This design was run with modified .lib files in place of the original ASAP7 PDK's. Gate delays, capacitances and power were changed (see the excerpt below), so these are not the results of the original ASAP7. The PDK's .lef, .gds and wire RC files are unchanged.

File: src/rtl/morse_char_decoder.sv
// morse_char_decoder
//   Timing-based Morse receiver. The raw key is synchronised, then timed
//   against a programmable unit period. Each mark is classified as a dot or a
//   dash and buffered. An inter-character gap emits one decoded character
//   (index plus seven-segment glyph). Word gaps and buffer overflow are flagged.
//
// Ports
//   clk        in   system clock
//   rst        in   synchronous active-high reset
//   key_in     in   raw key, 1 = tone/mark (asynchronous, synchronised here)
//   char_valid out  one-cycle strobe, char_id/char_seg updated this cycle
//   char_id    out  0-25 = A-Z, 26-35 = digits 0-9, 63 = unknown/overflow
//   char_seg   out  [6:0] = segments a..g active-low, [7] = 0; 8'hFF = blank
//   word_gap   out  one-cycle strobe on word-gap detection
//   sym_err    out  one-cycle strobe alongside char_valid when buffer overflowed
//   busy       out  high while the receiver is not idle
module morse_char_decoder #(
  parameter int TICK_DIV       = 50000,
  parameter int DOT_MAX_UNITS  = 2,
  parameter int CHAR_GAP_UNITS = 3,
  parameter int WORD_GAP_UNITS = 7,
  parameter int MAX_SYMS       = 6,
  parameter int CNT_W          = 4
) (
  input  logic       clk,
  input  logic       rst,
  input  logic       key_in,
  output logic       char_valid,
  output logic [5:0] char_id,
  output logic [7:0] char_seg,
  output logic       word_gap,
  output logic       sym_err,
  output logic       busy
);

  localparam int TICK_W = (TICK_DIV > 1) ? $clog2(TICK_DIV) : 1;
  localparam int SCNT_W = $clog2(MAX_SYMS + 1);

  localparam logic [TICK_W-1:0] TICK_LAST = TICK_W'(TICK_DIV - 1);
  localparam logic [CNT_W-1:0]  DOT_MAX   = CNT_W'(DOT_MAX_UNITS);
  localparam logic [CNT_W-1:0]  CHAR_GAP  = CNT_W'(CHAR_GAP_UNITS);
  localparam logic [CNT_W-1:0]  WORD_GAP  = CNT_W'(WORD_GAP_UNITS);
  localparam logic [SCNT_W-1:0] SYM_FULL  = SCNT_W'(MAX_SYMS);

  typedef enum logic [1:0] {IDLE, MARK, SPACE} state_t;

  // Unit counters stick at all-ones instead of wrapping.
  function automatic logic [CNT_W-1:0] sat_inc(input logic [CNT_W-1:0] c);
    sat_inc = (c == '1) ? c : c + CNT_W'(1);
  endfunction

  // Pattern key is symbol count plus the symbols, first symbol in the MSB of
  // the valid bits; dot = 0, dash = 1. Count 7 is used as a never-match code.
  function automatic logic [5:0] morse_lookup(input logic [2:0] n, input logic [4:0] b);
    logic [5:0] id;
    id = 6'd63;
    case ({n, b})
      {3'd1, 5'b00000}: id = 6'd4;   // E
      {3'd1, 5'b00001}: id = 6'd19;  // T
      {3'd2, 5'b00000}: id = 6'd8;   // I
      {3'd2, 5'b00001}: id = 6'd0;   // A
      {3'd2, 5'b00010}: id = 6'd13;  // N
      {3'd2, 5'b00011}: id = 6'd12;  // M
      {3'd3, 5'b00000}: id = 6'd18;  // S
      {3'd3, 5'b00001}: id = 6'd20;  // U
      {3'd3, 5'b00010}: id = 6'd17;  // R
      {3'd3, 5'b00011}: id = 6'd22;  // W
      {3'd3, 5'b00100}: id = 6'd3;   // D
      {3'd3, 5'b00101}: id = 6'd10;  // K
      {3'd3, 5'b00110}: id = 6'd6;   // G
      {3'd3, 5'b00111}: id = 6'd14;  // O
      {3'd4, 5'b00000}: id = 6'd7;   // H
      {3'd4, 5'b00001}: id = 6'd21;  // V
      {3'd4, 5'b00010}: id = 6'd5;   // F
      {3'd4, 5'b00100}: id = 6'd11;  // L
      {3'd4, 5'b00110}: id = 6'd15;  // P
      {3'd4, 5'b00111}: id = 6'd9;   // J
      {3'd4, 5'b01000}: id = 6'd1;   // B
      {3'd4, 5'b01001}: id = 6'd23;  // X
      {3'd4, 5'b01010}: id = 6'd2;   // C
      {3'd4, 5'b01011}: id = 6'd24;  // Y
      {3'd4, 5'b01100}: id = 6'd25;  // Z
      {3'd4, 5'b01101}: id = 6'd16;  // Q
      {3'd5, 5'b11111}: id = 6'd26;  // 0
      {3'd5, 5'b01111}: id = 6'd27;  // 1
      {3'd5, 5'b00111}: id = 6'd28;  // 2
      {3'd5, 5'b00011}: id = 6'd29;  // 3
      {3'd5, 5'b00001}: id = 6'd30;  // 4
      {3'd5, 5'b00000}: id = 6'd31;  // 5
      {3'd5, 5'b10000}: id = 6'd32;  // 6
      {3'd5, 5'b11000}: id = 6'd33;  // 7
      {3'd5, 5'b11100}: id = 6'd34;  // 8
      {3'd5, 5'b11110}: id = 6'd35;  // 9
      default:          id = 6'd63;
    endcase
    return id;
  endfunction

  // Seven-segment font, bit 6 = a ... bit 0 = g, active-low. Characters with
  // no readable glyph (and unknowns) show only segment g.
  function automatic logic [7:0] glyph(input logic [5:0] id);
    logic [7:0] s;
    case (id)
      6'd0:  s = 8'h08;  6'd1:  s = 8'h60;  6'd2:  s = 8'h31;  6'd3:  s = 8'h42;
      6'd4:  s = 8'h30;  6'd5:  s = 8'h38;  6'd6:  s = 8'h21;  6'd7:  s = 8'h48;
      6'd8:  s = 8'h79;  6'd9:  s = 8'h43;  6'd11: s = 8'h71;  6'd13: s = 8'h6A;
      6'd14: s = 8'h62;  6'd15: s = 8'h18;  6'd16: s = 8'h0C;  6'd17: s = 8'h7A;
      6'd18: s = 8'h24;  6'd19: s = 8'h70;  6'd20: s = 8'h41;  6'd24: s = 8'h44;
      6'd25: s = 8'h12;  6'd26: s = 8'h01;  6'd27: s = 8'h4F;  6'd28: s = 8'h12;
      6'd29: s = 8'h06;  6'd30: s = 8'h4C;  6'd31: s = 8'h24;  6'd32: s = 8'h20;
      6'd33: s = 8'h0F;  6'd34: s = 8'h00;  6'd35: s = 8'h04;
      default: s = 8'h7E;
    endcase
    return s;
  endfunction

  logic                key_s1_q, key_s1_d, key_s2_q, key_s2_d, key_prev_q, key_prev_d;
  logic [TICK_W-1:0]   tick_cnt_q, tick_cnt_d;
  state_t              state_q, state_d;
  logic [CNT_W-1:0]    mark_cnt_q, mark_cnt_d, gap_cnt_q, gap_cnt_d;
  logic [MAX_SYMS-1:0] sym_bits_q, sym_bits_d;
  logic [SCNT_W-1:0]   sym_cnt_q, sym_cnt_d;
  logic                ovf_q, ovf_d;
  logic                char_valid_q, char_valid_d, word_gap_q, word_gap_d;
  logic                sym_err_q, sym_err_d;
  logic [5:0]          char_id_q, char_id_d;
  logic [7:0]          char_seg_q, char_seg_d;

  logic                key_edge, unit_tick;
  logic [CNT_W-1:0]    mark_eff, gap_next;
  logic [2:0]          lk_n;
  logic [5:0]          look_id;

  // Synchroniser and tick generator. The tick phase restarts on every
  // synchronised key edge so mark/space lengths are measured from the edge.
  always_comb begin
    key_s1_d   = key_in;
    key_s2_d   = key_s1_q;
    key_prev_d = key_s2_q;
    key_edge   = key_s2_q ^ key_prev_q;
    unit_tick  = (tick_cnt_q == TICK_LAST);
    if (key_edge || unit_tick) tick_cnt_d = '0;
    else                       tick_cnt_d = tick_cnt_q + TICK_W'(1);
  end

  // Receiver FSM with character emit.
  always_comb begin
    state_d      = state_q;
    mark_cnt_d   = mark_cnt_q;
    gap_cnt_d    = gap_cnt_q;
    sym_bits_d   = sym_bits_q;
    sym_cnt_d    = sym_cnt_q;
    ovf_d        = ovf_q;
    char_valid_d = 1'b0;
    word_gap_d   = 1'b0;
    sym_err_d    = 1'b0;
    char_id_d    = char_id_q;
    char_seg_d   = char_seg_q;

    // A tick landing in the same cycle as the key fall still counts toward
    // the mark, so a mark of exactly N units measures N.
    mark_eff = unit_tick ? sat_inc(mark_cnt_q) : mark_cnt_q;
    gap_next = unit_tick ? sat_inc(gap_cnt_q)  : gap_cnt_q;

    // Bits above the 5-symbol window are always zero when count <= 5; any
    // other combination can only be overflow and must not match.
    lk_n    = ((sym_cnt_q > SCNT_W'(5)) || ((sym_bits_q >> 5) != '0)) ? 3'd7 : sym_cnt_q[2:0];
    look_id = morse_lookup(lk_n, sym_bits_q[4:0]);

    case (state_q)
      IDLE: begin
        if (key_s2_q) begin
          state_d    = MARK;
          mark_cnt_d = '0;
        end
      end
      MARK: begin
        mark_cnt_d = mark_eff;
        if (!key_s2_q) begin
          gap_cnt_d = '0;
          if (mark_eff == '0) begin
            // Sub-unit pulse: glitch, no symbol.
            state_d = (sym_cnt_q != '0) ? SPACE : IDLE;
          end else begin
            if (sym_cnt_q == SYM_FULL) begin
              ovf_d = 1'b1;
            end else begin
              sym_bits_d = {sym_bits_q[MAX_SYMS-2:0], (mark_eff > DOT_MAX)};
              sym_cnt_d  = sym_cnt_q + SCNT_W'(1);
            end
            state_d = SPACE;
          end
        end
      end
      SPACE: begin
        gap_cnt_d = gap_next;
        if (unit_tick && (gap_next == CHAR_GAP) && (sym_cnt_q != '0)) begin
          char_valid_d = 1'b1;
          if (ovf_q) begin
            char_id_d  = 6'd63;
            char_seg_d = 8'h7E;
            sym_err_d  = 1'b1;
          end else begin
            char_id_d  = look_id;
            char_seg_d = glyph(look_id);
          end
          sym_bits_d = '0;
          sym_cnt_d  = '0;
          ovf_d      = 1'b0;
        end
        if (unit_tick && (gap_next == WORD_GAP)) begin
          word_gap_d = 1'b1;
          state_d    = IDLE;
        end
        // A rise wins the state but never cancels an emit in the same cycle.
        if (key_s2_q) begin
          state_d    = MARK;
          mark_cnt_d = '0;
        end
      end
      default: state_d = IDLE;
    endcase
  end

  always_ff @(posedge clk) begin
    if (rst) begin
      key_s1_q     <= 1'b0;
      key_s2_q     <= 1'b0;
      key_prev_q   <= 1'b0;
      tick_cnt_q   <= '0;
      state_q      <= IDLE;
      mark_cnt_q   <= '0;
      gap_cnt_q    <= '0;
      sym_bits_q   <= '0;
      sym_cnt_q    <= '0;
      ovf_q        <= 1'b0;
      char_valid_q <= 1'b0;
      word_gap_q   <= 1'b0;
      sym_err_q    <= 1'b0;
      char_id_q    <= 6'd63;
      char_seg_q   <= 8'hFF;
    end else begin
      key_s1_q     <= key_s1_d;
      key_s2_q     <= key_s2_d;
      key_prev_q   <= key_prev_d;
      tick_cnt_q   <= tick_cnt_d;
      state_q      <= state_d;
      mark_cnt_q   <= mark_cnt_d;
      gap_cnt_q    <= gap_cnt_d;
      sym_bits_q   <= sym_bits_d;
      sym_cnt_q    <= sym_cnt_d;
      ovf_q        <= ovf_d;
      char_valid_q <= char_valid_d;
      word_gap_q   <= word_gap_d;
      sym_err_q    <= sym_err_d;
      char_id_q    <= char_id_d;
      char_seg_q   <= char_seg_d;
    end
  end

  assign char_valid = char_valid_q;
  assign char_id    = char_id_q;
  assign char_seg   = char_seg_q;
  assign word_gap   = word_gap_q;
  assign sym_err    = sym_err_q;
  assign busy       = (state_q != IDLE);

endmodule

File: config.mk
export PLATFORM = asap7
export DESIGN_NAME = morse_char_decoder
export DESIGN_NICKNAME = d
export VERILOG_FILES = /design/src/rtl/morse_char_decoder.sv
export SDC_FILE = /design/constraint.sdc
export NUM_CORES = 1
export LEC_CHECK = 0
export BUFFER_PORTS_ARGS = -buffer_cell BUFx2_ASAP7_75t_R
export CAP_MARGIN = 40
export CORE_UTILIZATION = 45
export CORNER = TC
export DETAILED_ROUTE_END_ITERATION = 7
export GPL_TIMING_DRIVEN = 0
export SLEW_MARGIN = 10
export SYNTH_ARGS = -nofsm -noshare
export SYNTH_HDL_FRONTEND = slang
export SYNTH_SLANG_ARGS = --single-unit
export TC_NLDM_LIB_FILES = /design/modified/asap7sc7p5t_AO_RVT_TT_nldm_211120.lib /design/modified/asap7sc7p5t_INVBUF_RVT_TT_nldm_220122.lib /design/modified/asap7sc7p5t_OA_RVT_TT_nldm_211120.lib /design/modified/asap7sc7p5t_SIMPLE_RVT_TT_nldm_211120.lib /design/modified/asap7sc7p5t_SEQ_RVT_TT_nldm_220123.lib
export TNS_END_PERCENT = 1
File: constraint.sdc
# times in ps, capacitances in fF
create_clock -name clk -period 640 [get_ports clk]
set_input_delay 32 -clock clk [delete_from_list [all_inputs] [get_ports clk]]
set_output_delay 32 -clock clk [all_outputs]
set_load 1 [all_outputs]
File: asap7_excerpts/config.mk
# Some lines of asap7/config.mk
# A value set with ?= is a default, which the design's own settings replace.
export DONT_USE_CELLS          = *x1p*_ASAP7* *xp*_ASAP7*
export DONT_USE_CELLS          += SDF* ICG*
export IO_PLACER_H             ?= M4
export IO_PLACER_V             ?= M5
export MIN_ROUTING_LAYER       ?= M2
export MIN_CLK_ROUTING_LAYER   ?= M4
export MAX_ROUTING_LAYER       ?= M7
File: asap7_excerpts/tech.lef
# Some lines of asap7/lef/asap7_tech_1x_201209.lef
LAYER M1
  TYPE ROUTING ;
  DIRECTION VERTICAL ;
  PITCH 0.036 ;
  WIDTH 0.018 ;
END M1
LAYER M2
  TYPE ROUTING ;
  DIRECTION HORIZONTAL ;
  WIDTH 0.018 ;
  PITCH 0.045 0.036 ;
END M2
LAYER M3
  TYPE ROUTING ;
  DIRECTION VERTICAL ;
  PITCH 0.036 ;
  WIDTH 0.018 ;
END M3
LAYER M4
  TYPE ROUTING ;
  DIRECTION HORIZONTAL ;
  PITCH 0.048 ;
  WIDTH 0.024 ;
END M4
LAYER M5
  TYPE ROUTING ;
  DIRECTION VERTICAL ;
  PITCH 0.048 ;
  WIDTH 0.024 ;
END M5
LAYER M6
  TYPE ROUTING ;
  DIRECTION HORIZONTAL ;
  PITCH 0.064 ;
  WIDTH 0.032 ;
END M6
LAYER M7
  TYPE ROUTING ;
  DIRECTION VERTICAL ;
  PITCH 0.064 ;
  WIDTH 0.032 ;
  TYPE ROUTING ;
  DIRECTION VERTICAL ;
END M7
# Some lines of asap7/lef/asap7sc7p5t_28_R_1x_220121a.lef
SITE asap7sc7p5t
  CLASS CORE ;
  SIZE 0.054 BY 0.270 ;
END asap7sc7p5t
File: asap7_excerpts/setRC.tcl
# Some lines of asap7/setRC.tcl
# kohm/um and fF/um, for estimates until the routed wires are extracted.
set_layer_rc -layer M2 -resistance 4.62311E-02 -capacitance 1.84542E-01
set_layer_rc -layer M3 -resistance 3.63251E-02 -capacitance 1.53955E-01
set_layer_rc -layer M4 -resistance 2.03083E-02 -capacitance 1.89434E-01
set_layer_rc -layer M5 -resistance 1.93005E-02 -capacitance 1.71593E-01
set_layer_rc -layer M6 -resistance 1.18619E-02 -capacitance 1.76146E-01
set_layer_rc -layer M7 -resistance 1.25311E-02 -capacitance 1.47030E-01
set_wire_rc -signal -resistance 3.23151E-02 -capacitance 1.73323E-01
set_wire_rc -clock -resistance 5.13971E-02 -capacitance 1.44549E-01
File: asap7_excerpts/modified/cells.lib
/* modified .lib (not the original values) */
/* Excerpt of the modified library that the flow read. It holds, for a selection of cell families,
   the type with the most instances after synthesis (run 1). It also covers part of the worst setup
   path after layout (run 1). Delay tables are given for some arcs of that path, cut to the rows and
   columns near its slews and loads. Of an arc's conditions, only those that set its delay on the
   path are kept. The other tables are samples, cut to their first index points. Units and nominal
   conditions, the same in each file, are given once. Other cells, attributes and tables are
   omitted. */
/* /design/modified/asap7sc7p5t_AO_RVT_TT_nldm_211120.lib (modified) */
library (asap7sc7p5t_AO_RVT_TT_nldm_211120) {
  delay_model : table_lookup;
  capacitive_load_unit (1,ff);
  leakage_power_unit : "1pW";
  time_unit : "1ps";
  voltage_unit : "1V";
  nom_voltage : 0.7;
  lu_table_template (delay_template_7x7_x1) {
    variable_1 : input_net_transition;
    variable_2 : total_output_net_capacitance;
  }
  cell (AO21x1_ASAP7_75t_R) {
    area : 0.08748;
    leakage_power () {
      value : 111.626;
    }
    pin (Y) {
      direction : output;
      function : "(A1 * A2) + (B)";
      max_capacitance : 46.08;
    }
    pin (A1) {
      direction : input;
      capacitance : 0.472621;
      rise_capacitance : 0.472621;
      fall_capacitance : 0.465357;
    }
    pin (A2) {
      direction : input;
      capacitance : 0.484517;
      rise_capacitance : 0.484517;
      fall_capacitance : 0.484168;
    }
    pin (B) {
      direction : input;
      capacitance : 0.485126;
      rise_capacitance : 0.479833;
      fall_capacitance : 0.485126;
    }
  }
  cell (AOI21x1_ASAP7_75t_R) {
    area : 0.11664;
    pin (Y) {
      direction : output;
      function : "(!A1 * !B) + (!A2 * !B)";
      max_capacitance : 23.04;
      timing () {
        related_pin : "B";
        timing_sense : negative_unate;
        timing_type : combinational;
        when : "(A1 * !A2)";
        cell_rise (delay_template_7x7_x1) {
          index_1 ("20, 40");
          index_2 ("5.76, 11.52, 23.04");
          values ( \
            "42.8295, 70.371, 125.018", \
            "51.0518, 78.4105, 133.1" \
          );
        }
      }
    }
    pin (A1) {
      direction : input;
      capacitance : 0.945642;
      rise_capacitance : 0.934005;
      fall_capacitance : 0.945642;
    }
    pin (A2) {
      direction : input;
      capacitance : 0.818796;
      rise_capacitance : 0.818796;
      fall_capacitance : 0.818095;
    }
    pin (B) {
      direction : input;
      capacitance : 0.964215;
      rise_capacitance : 0.964215;
      fall_capacitance : 0.96254;
    }
  }
}
/* /design/modified/asap7sc7p5t_INVBUF_RVT_TT_nldm_220122.lib (modified) */
library (asap7sc7p5t_INVBUF_RVT_TT_nldm_211120) {
  lu_table_template (delay_template_7x7_x1) {
    variable_1 : input_net_transition;
    variable_2 : total_output_net_capacitance;
  }
  cell (BUFx2_ASAP7_75t_R) {
    area : 0.0729;
    leakage_power () {
      value : 73.67;
    }
    pin (Y) {
      direction : output;
      function : "A";
      max_capacitance : 92.16;
      timing () {
        related_pin : "A";
        timing_sense : positive_unate;
        timing_type : combinational;
        cell_rise (delay_template_7x7_x1) {
          index_1 ("80, 160, 320");
          index_2 ("5.76, 11.52, 23.04");
          values ( \
            "57.5534, 72.5381, 102.043", \
            "70.5593, 85.5796, 115.116", \
            "87.7181, 102.819, 132.111" \
          );
        }
      }
    }
    pin (A) {
      direction : input;
      capacitance : 0.507565;
      rise_capacitance : 0.507565;
      fall_capacitance : 0.507518;
    }
  }
  cell (INVx1_ASAP7_75t_R) {
    area : 0.04374;
    leakage_power () {
      value : 30.1837;
    }
    pin (Y) {
      direction : output;
      function : "!A";
      max_capacitance : 46.08;
      timing () {
        related_pin : "A";
        timing_sense : negative_unate;
        timing_type : combinational;
        cell_fall (delay_template_7x7_x1) {
          index_1 ("10, 20, 40, 80, 160");
          index_2 ("0.72, 1.44, 2.88, 5.76, 11.52");
          values ( \
            "11.1067, 14.6298, 21.365, 34.7748, 61.5758", \
            "14.5528, 19.259, 26.4984, 39.8837, 66.8146", \
            "19.1074, 25.6645, 35.3998, 50.4706, 77.2632", \
            "24.9948, 34.1538, 47.8031, 67.8852, 97.9721", \
            "32.4266, 44.984, 63.8863, 91.7688, 132.666" \
          );
        }
      }
    }
    pin (A) {
      direction : input;
      capacitance : 0.60133;
      rise_capacitance : 0.60133;
      fall_capacitance : 0.601058;
    }
  }
}
/* /design/modified/asap7sc7p5t_OA_RVT_TT_nldm_211120.lib (modified) */
library (asap7sc7p5t_OA_RVT_TT_nldm_211120) {
  lu_table_template (delay_template_7x7_x1) {
    variable_1 : input_net_transition;
    variable_2 : total_output_net_capacitance;
  }
  cell (OA211x2_ASAP7_75t_R) {
    area : 0.11664;
    pin (Y) {
      direction : output;
      function : "(A1 * B * C) + (A2 * B * C)";
      max_capacitance : 92.16;
      timing () {
        related_pin : "B";
        timing_sense : positive_unate;
        timing_type : combinational;
        when : "(A1 * !A2 * C)";
        cell_rise (delay_template_7x7_x1) {
          index_1 ("20, 40, 80");
          index_2 ("1.44, 2.88, 5.76");
          values ( \
            "29.0238, 32.9568, 39.5266", \
            "33.5114, 37.372, 43.9792", \
            "39.8301, 43.8863, 50.5883" \
          );
        }
      }
    }
    pin (A1) {
      direction : input;
      capacitance : 0.488092;
      rise_capacitance : 0.483123;
      fall_capacitance : 0.488092;
    }
    pin (A2) {
      direction : input;
      capacitance : 0.516908;
      rise_capacitance : 0.516651;
      fall_capacitance : 0.516908;
    }
    pin (B) {
      direction : input;
      capacitance : 0.393812;
      rise_capacitance : 0.393812;
      fall_capacitance : 0.387549;
    }
    pin (C) {
      direction : input;
      capacitance : 0.404454;
      rise_capacitance : 0.404454;
      fall_capacitance : 0.395856;
    }
  }
  cell (OA21x2_ASAP7_75t_R) {
    area : 0.10206;
    leakage_power () {
      value : 112.028;
    }
    pin (Y) {
      direction : output;
      function : "(A1 * B) + (A2 * B)";
      max_capacitance : 92.16;
    }
    pin (A1) {
      direction : input;
      capacitance : 0.554684;
      rise_capacitance : 0.547145;
      fall_capacitance : 0.554684;
    }
    pin (A2) {
      direction : input;
      capacitance : 0.584891;
      rise_capacitance : 0.583924;
      fall_capacitance : 0.584891;
    }
    pin (B) {
      direction : input;
      capacitance : 0.572654;
      rise_capacitance : 0.572654;
      fall_capacitance : 0.565111;
    }
  }
}
/* /design/modified/asap7sc7p5t_SIMPLE_RVT_TT_nldm_211120.lib (modified) */
library (asap7sc7p5t_SIMPLE_RVT_TT_nldm_211120) {
  lu_table_template (delay_template_7x7_x1) {
    variable_1 : input_net_transition;
    variable_2 : total_output_net_capacitance;
  }
  power_lut_template (power_template_7x7_x1) {
    variable_1 : input_transition_time;
    variable_2 : total_output_net_capacitance;
  }
  cell (AND3x1_ASAP7_75t_R) {
    area : 0.08748;
    leakage_power () {
      value : 63.4788;
    }
    pin (Y) {
      direction : output;
      function : "(A * B * C)";
      max_capacitance : 46.08;
      timing () {
        related_pin : "A";
        timing_sense : positive_unate;
        timing_type : combinational;
        cell_rise (delay_template_7x7_x1) {
          index_1 ("5, 10, 20");
          index_2 ("0.72, 1.44, 2.88");
          values ( \
            "27.598, 32.3639, 40.5143", \
            "29.2307, 34.0562, 42.113", \
            "32.842, 37.5287, 45.6649" \
          );
        }
      }
      internal_power () {
        related_pin : "C";
        rise_power (power_template_7x7_x1) {
          index_1 ("5, 10");
          index_2 ("0.72, 1.44, 2.88");
          values ( \
            "0.0721123, 0.075258, 0.078639", \
            "0.069741, 0.0727425, 0.0761438" \
          );
        }
      }
    }
    pin (A) {
      direction : input;
      capacitance : 0.513087;
      rise_capacitance : 0.512519;
      fall_capacitance : 0.513087;
    }
    pin (B) {
      direction : input;
      capacitance : 0.481123;
      rise_capacitance : 0.481123;
      fall_capacitance : 0.470758;
    }
    pin (C) {
      direction : input;
      capacitance : 0.480492;
      rise_capacitance : 0.480492;
      fall_capacitance : 0.469171;
    }
  }
  cell (NAND2x1_ASAP7_75t_R) {
    area : 0.08748;
    leakage_power () {
      value : 54.7413;
    }
    pin (Y) {
      direction : output;
      function : "(!A) + (!B)";
      max_capacitance : 46.08;
      timing () {
        related_pin : "A";
        timing_sense : negative_unate;
        timing_type : combinational;
        cell_rise (delay_template_7x7_x1) {
          index_1 ("5, 10, 20");
          index_2 ("0.72, 1.44, 2.88");
          values ( \
            "8.30168, 10.673, 15.2982", \
            "9.674, 12.1232, 16.733", \
            "12.6006, 15.0036, 19.6705" \
          );
        }
      }
      internal_power () {
        related_pin : "B";
        rise_power (power_template_7x7_x1) {
          index_1 ("5, 10, 20");
          index_2 ("0.72, 1.44");
          values ( \
            "0.271453, 0.282251", \
            "0.260774, 0.269234", \
            "0.250209, 0.256647" \
          );
        }
      }
    }
    pin (A) {
      direction : input;
      capacitance : 1.04959;
      rise_capacitance : 1.04959;
      fall_capacitance : 1.01121;
    }
    pin (B) {
      direction : input;
      capacitance : 1.04975;
      rise_capacitance : 1.04817;
      fall_capacitance : 1.04975;
    }
  }
  cell (NOR2x1_ASAP7_75t_R) {
    area : 0.08748;
    leakage_power () {
      value : 76.3184;
    }
    pin (Y) {
      direction : output;
      function : "(!A * !B)";
      max_capacitance : 46.08;
      timing () {
        related_pin : "A";
        timing_sense : negative_unate;
        timing_type : combinational;
        cell_rise (delay_template_7x7_x1) {
          index_1 ("40, 80, 160");
          index_2 ("2.88, 5.76");
          values ( \
            "27.0774, 38.7136", \
            "34.1233, 47.8737", \
            "43.2844, 61.1057" \
          );
        }
      }
    }
    pin (A) {
      direction : input;
      capacitance : 0.981333;
      rise_capacitance : 0.944468;
      fall_capacitance : 0.981333;
    }
    pin (B) {
      direction : input;
      capacitance : 0.996836;
      rise_capacitance : 0.996836;
      fall_capacitance : 0.994416;
    }
  }
  cell (OR3x1_ASAP7_75t_R) {
    area : 0.08748;
    leakage_power () {
      value : 52.3568;
    }
    pin (Y) {
      direction : output;
      function : "(A) + (B) + (C)";
      max_capacitance : 46.08;
    }
    pin (A) {
      direction : input;
      capacitance : 0.550103;
      rise_capacitance : 0.550103;
      fall_capacitance : 0.548153;
    }
    pin (B) {
      direction : input;
      capacitance : 0.514348;
      rise_capacitance : 0.503821;
      fall_capacitance : 0.514348;
    }
    pin (C) {
      direction : input;
      capacitance : 0.514614;
      rise_capacitance : 0.503105;
      fall_capacitance : 0.514614;
    }
  }
  cell (OR5x2_ASAP7_75t_R) {
    area : 0.13122;
    pin (Y) {
      direction : output;
      function : "(A) + (B) + (C) + (D) + (E)";
      max_capacitance : 92.16;
      timing () {
        related_pin : "D";
        timing_sense : positive_unate;
        timing_type : combinational;
        cell_fall (delay_template_7x7_x1) {
          index_1 ("5, 10, 20");
          index_2 ("2.88, 5.76");
          values ( \
            "51.7151, 58.671", \
            "52.7292, 59.7171", \
            "54.4916, 61.4505" \
          );
        }
      }
    }
    pin (A) {
      direction : input;
      capacitance : 0.480908;
      rise_capacitance : 0.480908;
      fall_capacitance : 0.478914;
    }
    pin (B) {
      direction : input;
      capacitance : 0.436615;
      rise_capacitance : 0.425839;
      fall_capacitance : 0.436615;
    }
    pin (C) {
      direction : input;
      capacitance : 0.4349;
      rise_capacitance : 0.423934;
      fall_capacitance : 0.4349;
    }
    pin (D) {
      direction : input;
      capacitance : 0.436311;
      rise_capacitance : 0.4246;
      fall_capacitance : 0.436311;
    }
    pin (E) {
      direction : input;
      capacitance : 0.470759;
      rise_capacitance : 0.458214;
      fall_capacitance : 0.470759;
    }
  }
  cell (XNOR2x2_ASAP7_75t_R) {
    area : 0.16038;
    leakage_power () {
      value : 132.461;
    }
    pin (Y) {
      direction : output;
      function : "(A * B) + (!A * !B)";
      max_capacitance : 92.16;
      timing () {
        related_pin : "A";
        timing_sense : positive_unate;
        timing_type : combinational;
        when : "B";
        cell_rise (delay_template_7x7_x1) {
          index_1 ("5, 10, 20");
          index_2 ("1.44, 2.88, 5.76");
          values ( \
            "20.1097, 23.5035, 29.3317", \
            "21.17, 24.5633, 30.3927", \
            "23.2345, 26.6166, 32.4243" \
          );
        }
      }
    }
    pin (A) {
      direction : input;
      capacitance : 0.797577;
      rise_capacitance : 0.794082;
      fall_capacitance : 0.797577;
    }
    pin (B) {
      direction : input;
      capacitance : 0.771085;
      rise_capacitance : 0.771085;
      fall_capacitance : 0.685331;
    }
  }
}
/* /design/modified/asap7sc7p5t_SEQ_RVT_TT_nldm_220123.lib (modified) */
library (asap7sc7p5t_SEQ_RVT_TT_nldm_220123) {
  lu_table_template (delay_template_7x7) {
    variable_1 : input_net_transition;
    variable_2 : total_output_net_capacitance;
  }
  power_lut_template (passive_power_template_7x1) {
    variable_1 : input_transition_time;
  }
  cell (DFFHQNx1_ASAP7_75t_R) {
    area : 0.2916;
    leakage_power () {
      value : 119.463;
    }
    pin (QN) {
      direction : output;
      function : "IQN";
      max_capacitance : 46.08;
      timing () {
        related_pin : "CLK";
        timing_sense : non_unate;
        timing_type : rising_edge;
        cell_rise (delay_template_7x7) {
          index_1 ("10, 20, 40");
          index_2 ("1.44, 2.88, 5.76");
          values ( \
            "77.5601, 89.0703, 108.364", \
            "82.2866, 93.7956, 113.091", \
            "90.121, 101.638, 120.927" \
          );
        }
      }
    }
    pin (CLK) {
      direction : input;
      capacitance : 0.389284;
      rise_capacitance : 0.389063;
      fall_capacitance : 0.389284;
      internal_power () {
        when : "(!D * !QN)";
        fall_power (passive_power_template_7x1) {
          index_1 ("5, 10, 20");
          values ( \
            "0.550884, 0.547589, 0.541926" \
          );
        }
      }
    }
    pin (D) {
      direction : input;
      capacitance : 0.458234;
      rise_capacitance : 0.458234;
      fall_capacitance : 0.455679;
    }
    ff (IQN,IQNN) {
      clocked_on : "CLK";
      next_state : "!D";
    }
  }
}
(results with the modified .lib)
The excerpt's cells in the synthesized netlist (run 1).
Instances and area: DFFHQNx1 (count 56, total area 16.330 um^2); NAND2x1 (count 52, total area 4.549 um^2); INVx1 (count 46, total area 2.012 um^2); AND3x1 (count 40, total area 3.499 um^2); OR3x1 (count 33, total area 2.887 um^2); AO21x1 (count 31, total area 2.712 um^2); OA21x2 (count 22, total area 2.245 um^2); NOR2x1 (count 18, total area 1.575 um^2); OA211x2 (count 13, total area 1.516 um^2); AOI21x1 (count 11, total area 1.283 um^2); BUFx2 (count 11, total area 0.802 um^2); XNOR2x2 (count 6, total area 0.962 um^2); OR5x2 (count 1, total area 0.131 um^2); types not in the excerpt (34) (count 150, total area 18.283 um^2); all cells (count 490, total area 58.787 um^2).

Cell delays on the worst setup path of the routed design (run 1). Extracted parasitics: loads include the wires, and delays are computed at the effective capacitance, not at the whole load.

Kind: reg2reg. Launch clock arrival: 79.5 ps.

Arcs: DFFHQNx1 (pins CLK->QN, edges rise->rise, input wire delay 0.0 ps, input transition 37.3 ps, fanout 4, load 3.20 fF, arc delay 102.6 ps, arrival at the output 182.1 ps); INVx1 (pins A->Y, edges rise->fall, input wire delay 0.3 ps, input transition 58.5 ps, fanout 8, load 5.55 fF, arc delay 56.9 ps, arrival at the output 239.3 ps); NOR2x1 (pins A->Y, edges fall->rise, input wire delay 0.6 ps, input transition 72.0 ps, fanout 6, load 4.43 fF, arc delay 39.7 ps, arrival at the output 279.6 ps); OA211x2 (pins B->Y, edges rise->rise, input wire delay 0.3 ps, input transition 51.8 ps, fanout 5, load 3.66 fF, arc delay 41.0 ps, arrival at the output 320.8 ps); INVx1 (pins A->Y, edges rise->fall, input wire delay 0.4 ps, input transition 23.9 ps, fanout 1, load 0.50 fF, arc delay 13.9 ps, arrival at the output 335.1 ps); OR5x2 (pins D->Y, edges fall->fall, input wire delay 0.0 ps, input transition 13.8 ps, fanout 5, load 2.90 fF, arc delay 53.3 ps, arrival at the output 388.4 ps); AO32x1 (pins B1->Y, edges fall->fall, input wire delay 0.4 ps, input transition 22.7 ps, fanout 3, load 2.87 fF, arc delay 52.0 ps, arrival at the output 440.8 ps); AOI21x1 (pins B->Y, edges fall->rise, input wire delay 0.4 ps, input transition 33.4 ps, fanout 7, load 6.39 fF, arc delay 50.8 ps, arrival at the output 492.0 ps); BUFx2 (pins A->Y, edges rise->rise, input wire delay 1.0 ps, input transition 80.0 ps, fanout 10, load 8.29 fF, arc delay 63.5 ps, arrival at the output 556.5 ps); OA211x2 (pins A2->Y, edges rise->rise, input wire delay 1.5 ps, input transition 55.6 ps, fanout 1, load 0.65 fF, arc delay 34.5 ps, arrival at the output 592.6 ps).

Arrival: 592.6 ps. Data required time: 704.4 ps. Setup slack: 111.8 ps.

(results with the modified .lib)
==> impl_metrics.csv, run 1 <==
group,metric,value,unit
clock_tree,cts_root_buf,"BUFx4",
yosys,synth_cell_types,47,
timing,maxSlewHeadroom,0.7193,
yosys,ys.flop_type,"DFFHQNx1",
critical_path,max_stage_delay,103,ps
timing,max_freq,1.893,GHz
yosys,syn_inst,490,
clock_tree,cts_tree,"done",
floorplanning,placementRows,42,
floorplanning,initial_core_util,0.4550,
timing,max_slew.worst_pin.slew,89.81,ps
yosys,synthesis.nets,493,
clock_tree,cts_inserted_buffers,5,
drt,wl_m3,597,um
placement,hpwl,921.6,um
clock_tree,clkTransAtPathRegs,37,ps
critical_path,r2r_end,"sym_bits_q[1]",
floorplanning,core-area,129.2,um2
floorplanning,die_area,180.3,um2
critical_path,critPathLaunch,"state_q[0]",
drt,first_pass_iters,4,
grt,first_global_vias,3966,
yosys,synth_area_per_cell,0.1200,um2
timing,finalSetupTns,0,ps
clock_tree,cts_max_path_buffers,2,
critical_path,worstPathCellList,"INVx1 -> NOR2x1 -> OA211x2 -> INVx1 -> OR5x2 -> AO32x1 -> AOI21x1 -> BUFx2 -> OA211x2",
clock_tree,cts.sinks,56,
timing,slew_viol_final,0,
placement,dpl_worst_slack,112.0,ps
layout,area_growth,8.308,%
yosys,synth_common_cells,"56 x DFFHQNx1, 52 x NAND2x1, 46 x INVx1",
critical_path,slowest_stage,"DFFHQNx1",
yosys,syn_area,58.79,um2
drt,wl_m4,78,um
timing,rsz0062_at_grt,"no",
drt,drc,0,
drt,wl_m2,520,um
yosys,yosysMostFrequentCell,"DFFHQNx1",
placement,gp_congestion,0.5533,
grt,grt_overflow,0,
drt,vias,4438,
power,p_per_area,2451,nW/um2
critical_path,critPathLaunchType,"register",
clock_tree,clk_latency,80,ps
yosys,ys_top_cells_by_area,"DFFHQNx1 28%, NAND2x1 7.7%, AND3x1 6.0%, OR3x1 4.9%, AO21x1 4.6%",
clock_tree,htree_levels,2,
critical_path,ff2ff_path_depth,9,
critical_path,path_max_fanout,10,
power,power.leakage,0.04292,uW
critical_path,worstSetupEndpoint,"sym_bits_q[1]",
layout,nets,523,
drt,wire_per_inst,1.997,um
drt,dr.max_layer_used,"M5",
layout,final_area,63.67,um2
status,status,"complete, no violations",
timing,timing_hold_violations_final,0,
layout,drive_gt1_frac,0.3071,
drt,routed_wl,1208,um
yosys,yosysWarnings,1,
floorplanning,die_y,13.43,um
floorplanning,fp.dieW,13.43,um
drt,postRouteAntennaNets,0,
yosys,async_reset_ff_frac,0,
critical_path,cp.required,704,ps
floorplanning,io_pins,21,
drt,drt-initial-drc-count,123,
critical_path,cp-end-kind,"register",
timing,timing.final.ws_setup,111.8,ps
layout,antenna_cells,0,
yosys,synth_largest_area_cell,"DFFHQNx1",
run,drv_cap,0,
worst_hold_path,min_path_type,"in -> reg",
timing,fin_crit,528.2,ps
grt,grt_start_max_net_pins,18,
timing,skew,5.488,ps
critical_path,regToRegSetupSlack,112,ps
power,ir_drop,0.001238,V
yosys,synth.top_cell.area_share,0.2778,
timing,finalSetupViolations,0,
grt,grt_use_total,0.08241,
yosys,synth_seq_cells,56,
worst_hold_path,whs_path_depth,4,
grt,grt_pass1_wl,1944,um
placement,port-buffer-count,19,
drt,viasPerCell,7.336,
yosys,seq_area_frac_synth,0.2778,
critical_path,crit_arrival,593,ps
critical_path,worstSetupPathType,"reg -> reg",
placement,place_area,62.62,um2
critical_path,r2r_start,"state_q[0]",
timing,fin_crit_sh,0.8254,
-- registers in the layout, indices dropped and copies added (netlist names), 2 cells and up --
name / count
mark_cnt_q: 4
state_q: 2
char_seg: 8
gap_cnt_q: 4
sym_bits_q: 6
tick_cnt_q: 16
char_id: 6
sym_cnt_q: 3
-- area by class of cell --
type	instances	area (um2)
fillers	695	65.54
multi-input cells	357	37.19
flip-flops and latches	56	16.33
plain buffers	26	2.901
well taps	84	2.449
inverters	51	2.362
repair buffers	23	1.677
clock buffers	6	0.5832
clock inverters	2	0.1750
-- critical path, delay by kind of cell, from the launching register on --
| kind | cells | cell delay [ps] |
|---|---|---|
| DFF | 1 | 103 |
| buffers and inverters | 3 | 134 |
| and+or+nand+nor | 2 | 93 |
| AOI/OAI and AO/OA | 4 | 178 |
-- cells in the final DEF, fill, tap and decap left out, types with 7 or more instances in the layout --
| cell type | count |
|---|---|
| DFFHQNx1 | 56 |
| NAND2x1 | 52 |
| INVx1 | 46 |
| AND3x1 | 40 |
| BUFx2 | 35 |
| OR3x1 | 33 |
| AO21x1 | 31 |
| AND2x2 | 26 |
| OA21x2 | 22 |
| NOR2x1 | 18 |
| OA211x2 | 13 |
| OR4x1 | 11 |
| AND4x1 | 11 |
| AOI21x1 | 11 |
| AND5x1 | 10 |
| OAI21x1 | 10 |
| AO32x1 | 8 |
| OR2x2 | 7 |
-- worst min-delay path by stage --
stage           start        to  slack, ps
2_1_floorplan  key_in  key_s1_q         38
3_3_place_gp   key_in  key_s1_q         64
3_5_place_dp   key_in  key_s1_q         64
4_1_cts           rst  word_gap         12
5_1_grt        key_in  key_s1_q         12
6_report          rst  word_gap         12
-- kinds of logic (layout without fill, tap and decap cells) --
family	after synthesis	in the layout	synth area share
flops	56	56	0.2778
buf+inv	77	108	0.08953
simple gates	231	231	0.3767
xor+xnor	10	10	0.02728
compound gates	116	116	0.2287
-- stage by stage --
stage / power (uW) / utilization / hold slack [ps] / cells
floorplan: 108.8 / - / 38.04 / 490
detailed placement: 109.9 / 0.4847 / 64.41 / 593
finish: 156.1 / 0.4928 / 12.13 / 605
CTS: 157.4 / 0.4928 / 11.77 / 605
global placement: 109.8 / 0.4847 / 64.30 / 593
global route: 160.3 / 0.4928 / 11.96 / 605
-- what timing repair did --
item / CTS / global route
endpoints found under the hold margin: 8 / 0
endpoints found under the setup margin: 0 / 0
setup buffers: 0 / 0
hold buffers: 4 / 0
resized for setup: 0 / 0
-- power by group --
part,total [uW],leakage (uW),switching (uW),internal (uW)
clock network,50.3,0.000480,30.6,19.7
registers,100,0.00633,0.777,99.2
logic,5.73,0.0361,2.95,2.74
total,156,0.0429,34.3,122
-- layer usage --
layer  track usage  up-vias
M1               -     1810
M2          0.1980     2431
M3          0.1664      186
M4         0.02019       11
M5         0.01415        0
M6               0        0
M7               0        -
Power figures use the tool's default switching activity.
==> run 2, diff against run 1 <==
Clock period 640 ps to 510 ps, I/O delays scaled along.
(results with the modified .lib)
==> impl_metrics.csv, run 2 (synthesis results as in run 1) <==
group,metric,value,unit
floorplanning,placementRows,42,
floorplanning,core-area,129.2,um2
placement,dp_cells,593,
drt,drc,0,
floorplanning,io_pins,21,
layout,largest_reg_flops,16,
layout,final_common_cell,"DFFHQNx1",
layout,instances_no_fill,612,
drt,viasPerCell,7.384,
layout,multiInputGateArea,37.40,um2
critical_path,crit_buf_inv,2,
power,ir_drop,0.001612,V
layout,fill_cells,697,
clock_tree,cts_tree,"done",
drt,vias,4519,
clock_tree,clk_latency,80,ps
grt,grt_overflow,0,
placement,gp_congestion,0.5533,
timing,slew_viol_final,0,
layout,nets,530,
timing,fin_crit_sh,0.9852,
critical_path,critPathLaunchType,"register",
critical_path,slowest_stage,"DFFHQNx1",
layout,antenna_cells,0,
timing,rsz0062_at_grt,"yes",
floorplanning,die_y,13.43,um
timing,max_slew.worst_pin.slew,89.51,ps
placement,port-buffer-count,19,
clock_tree,clkTransAtPathRegs,37,ps
layout,final_cell_mix,"56 x DFFHQNx1, 49 x NAND2x1, 45 x INVx1, 39 x AND3x1, 34 x BUFx2",
timing,timing_hold_violations_final,0,
grt,grt_use_total,0.08253,
drt,postRouteAntennaNets,0,
critical_path,worstPathCellList,"BUFx6f -> AND3x4 -> AND4x2 -> AO21x1 -> AOI221x1 -> AND2x4 -> BUFx6f -> AND4x2 -> OA21x2 -> OR3x1 -> OA211x2 -> OAI21x1",
clock_tree,cts_root_buf,"BUFx4",
layout,drive_gt1_frac,0.3277,
clock_tree,cts_max_path_buffers,2,
status,status,"complete, no violations",
worst_hold_path,whs_path_depth,4,
timing,finalSetupViolations,0,
worst_hold_path,min_path_type,"in -> reg",
timing,skew,5.461,ps
timing,fin_crit,502.4,ps
critical_path,max_stage_delay,86,ps
timing,finalSetupTns,0,ps
drt,routed_wl,1221,um
critical_path,ff2ff_path_depth,12,
critical_path,cp.required,573,ps
power,p_per_area,3038,nW/um2
critical_path,cp-end-kind,"register",
grt,grt_pass1_wl,1947,um
timing,max_freq,1.990,GHz
floorplanning,fp.dieW,13.43,um
grt,first_global_vias,3971,
layout,largest-register,"tick_cnt_q",
drt,wl_m4,84,um
clock_tree,htree_levels,2,
drt,drt-initial-drc-count,137,
layout,register_area,16.33,um2
drt,wire_per_inst,1.995,um
layout,fin_util,0.4995,
critical_path,crit_arrival,565,ps
critical_path,cpLargestDelayFamily,"simple AND/OR/NAND/NOR gates",
clock_tree,cts_inserted_buffers,5,
power,power.leakage,0.04406,uW
drt,wl_m3,603,um
grt,grt_start_max_net_pins,18,
floorplanning,initial_core_util,0.4550,
timing,hold_ws,6.078,ps
critical_path,worstSetupPathType,"reg -> reg",
clock_tree,cts.sinks,56,
critical_path,crit_cells,12,
timing,maxSlewHeadroom,0.7203,
drt,wl_m2,520,um
placement,hpwl,921.6,um
run,drv_cap,0,
layout,area_growth,9.796,%
critical_path,path_max_fanout,10,
drt,first_pass_iters,4,
floorplanning,die_area,180.3,um2
[run 2: cell count changes in the layout (fill, tap and decap cells not counted), sizes merged]
cell,delta
BUF,+7
[run 2: worst reg2reg max path: cells and delay by family (launching register included)]
family          cells  stage delay, ps
compound gates      5             128
buf+inv             2              65
flops               1              86
simple gates        5             207
[run 2: final timing paths]
path                                   start           to  slack, ps
worst min-delay path                     rst     word_gap          6
worst max-delay path            sym_cnt_q[2]  char_seg[5]          8
worst min register to register      key_s1_q   key_prev_d         66
worst max register to register  sym_cnt_q[2]  char_seg[5]          8
[run 2: layout make-up]
cell class,count,area share
Clock inverter,2,0.002711
Tap cell,84,0.03795
Buffer,26,0.04473
Inverter,51,0.03682
Sequential cell,56,0.2530
Timing Repair Buffer,30,0.03637
Clock buffer,6,0.009035
Multi-Input combinational cell,357,0.5794
[run 2: metal layers]
layer  track usage  up-vias  share of wire
M7               0        -              0
M6               0        0              0
M5         0.01415        0          0.011
M4         0.02019       16          0.069
M3          0.1667      213           0.49
M2          0.1982     2466           0.43
M1               -     1824              -
[run 2: where the power goes]
group	internal, uW	switching [uW]	total [uW]
clock network	24.8	38.5	63.3
logic	3.53	3.74	7.30
registers	124	0.961	125
total	153	43.2	196
[run 2: stage by stage]
stage	area [um2]	setup WS [ps]	total power, uW
after detailed placement	62.62	-18.04	137.8
final	64.55	7.555	196.1
after global placement	62.62	-15.43	137.8
after global routing	64.55	-6.837	201.3
after floorplan	58.79	34.36	136.5
after CTS	63.76	0.5819	197.6
[run 2: what timing repair did]
item / CTS / global route
gates cloned: 0 / 0
setup buffers: 1 / 6
resized for setup: 3 / 7
endpoints found under the hold margin: 9 / 0
setup endpoints to repair: 8 / 12
hold buffers: 4 / 0
pin swaps: 1 / 6
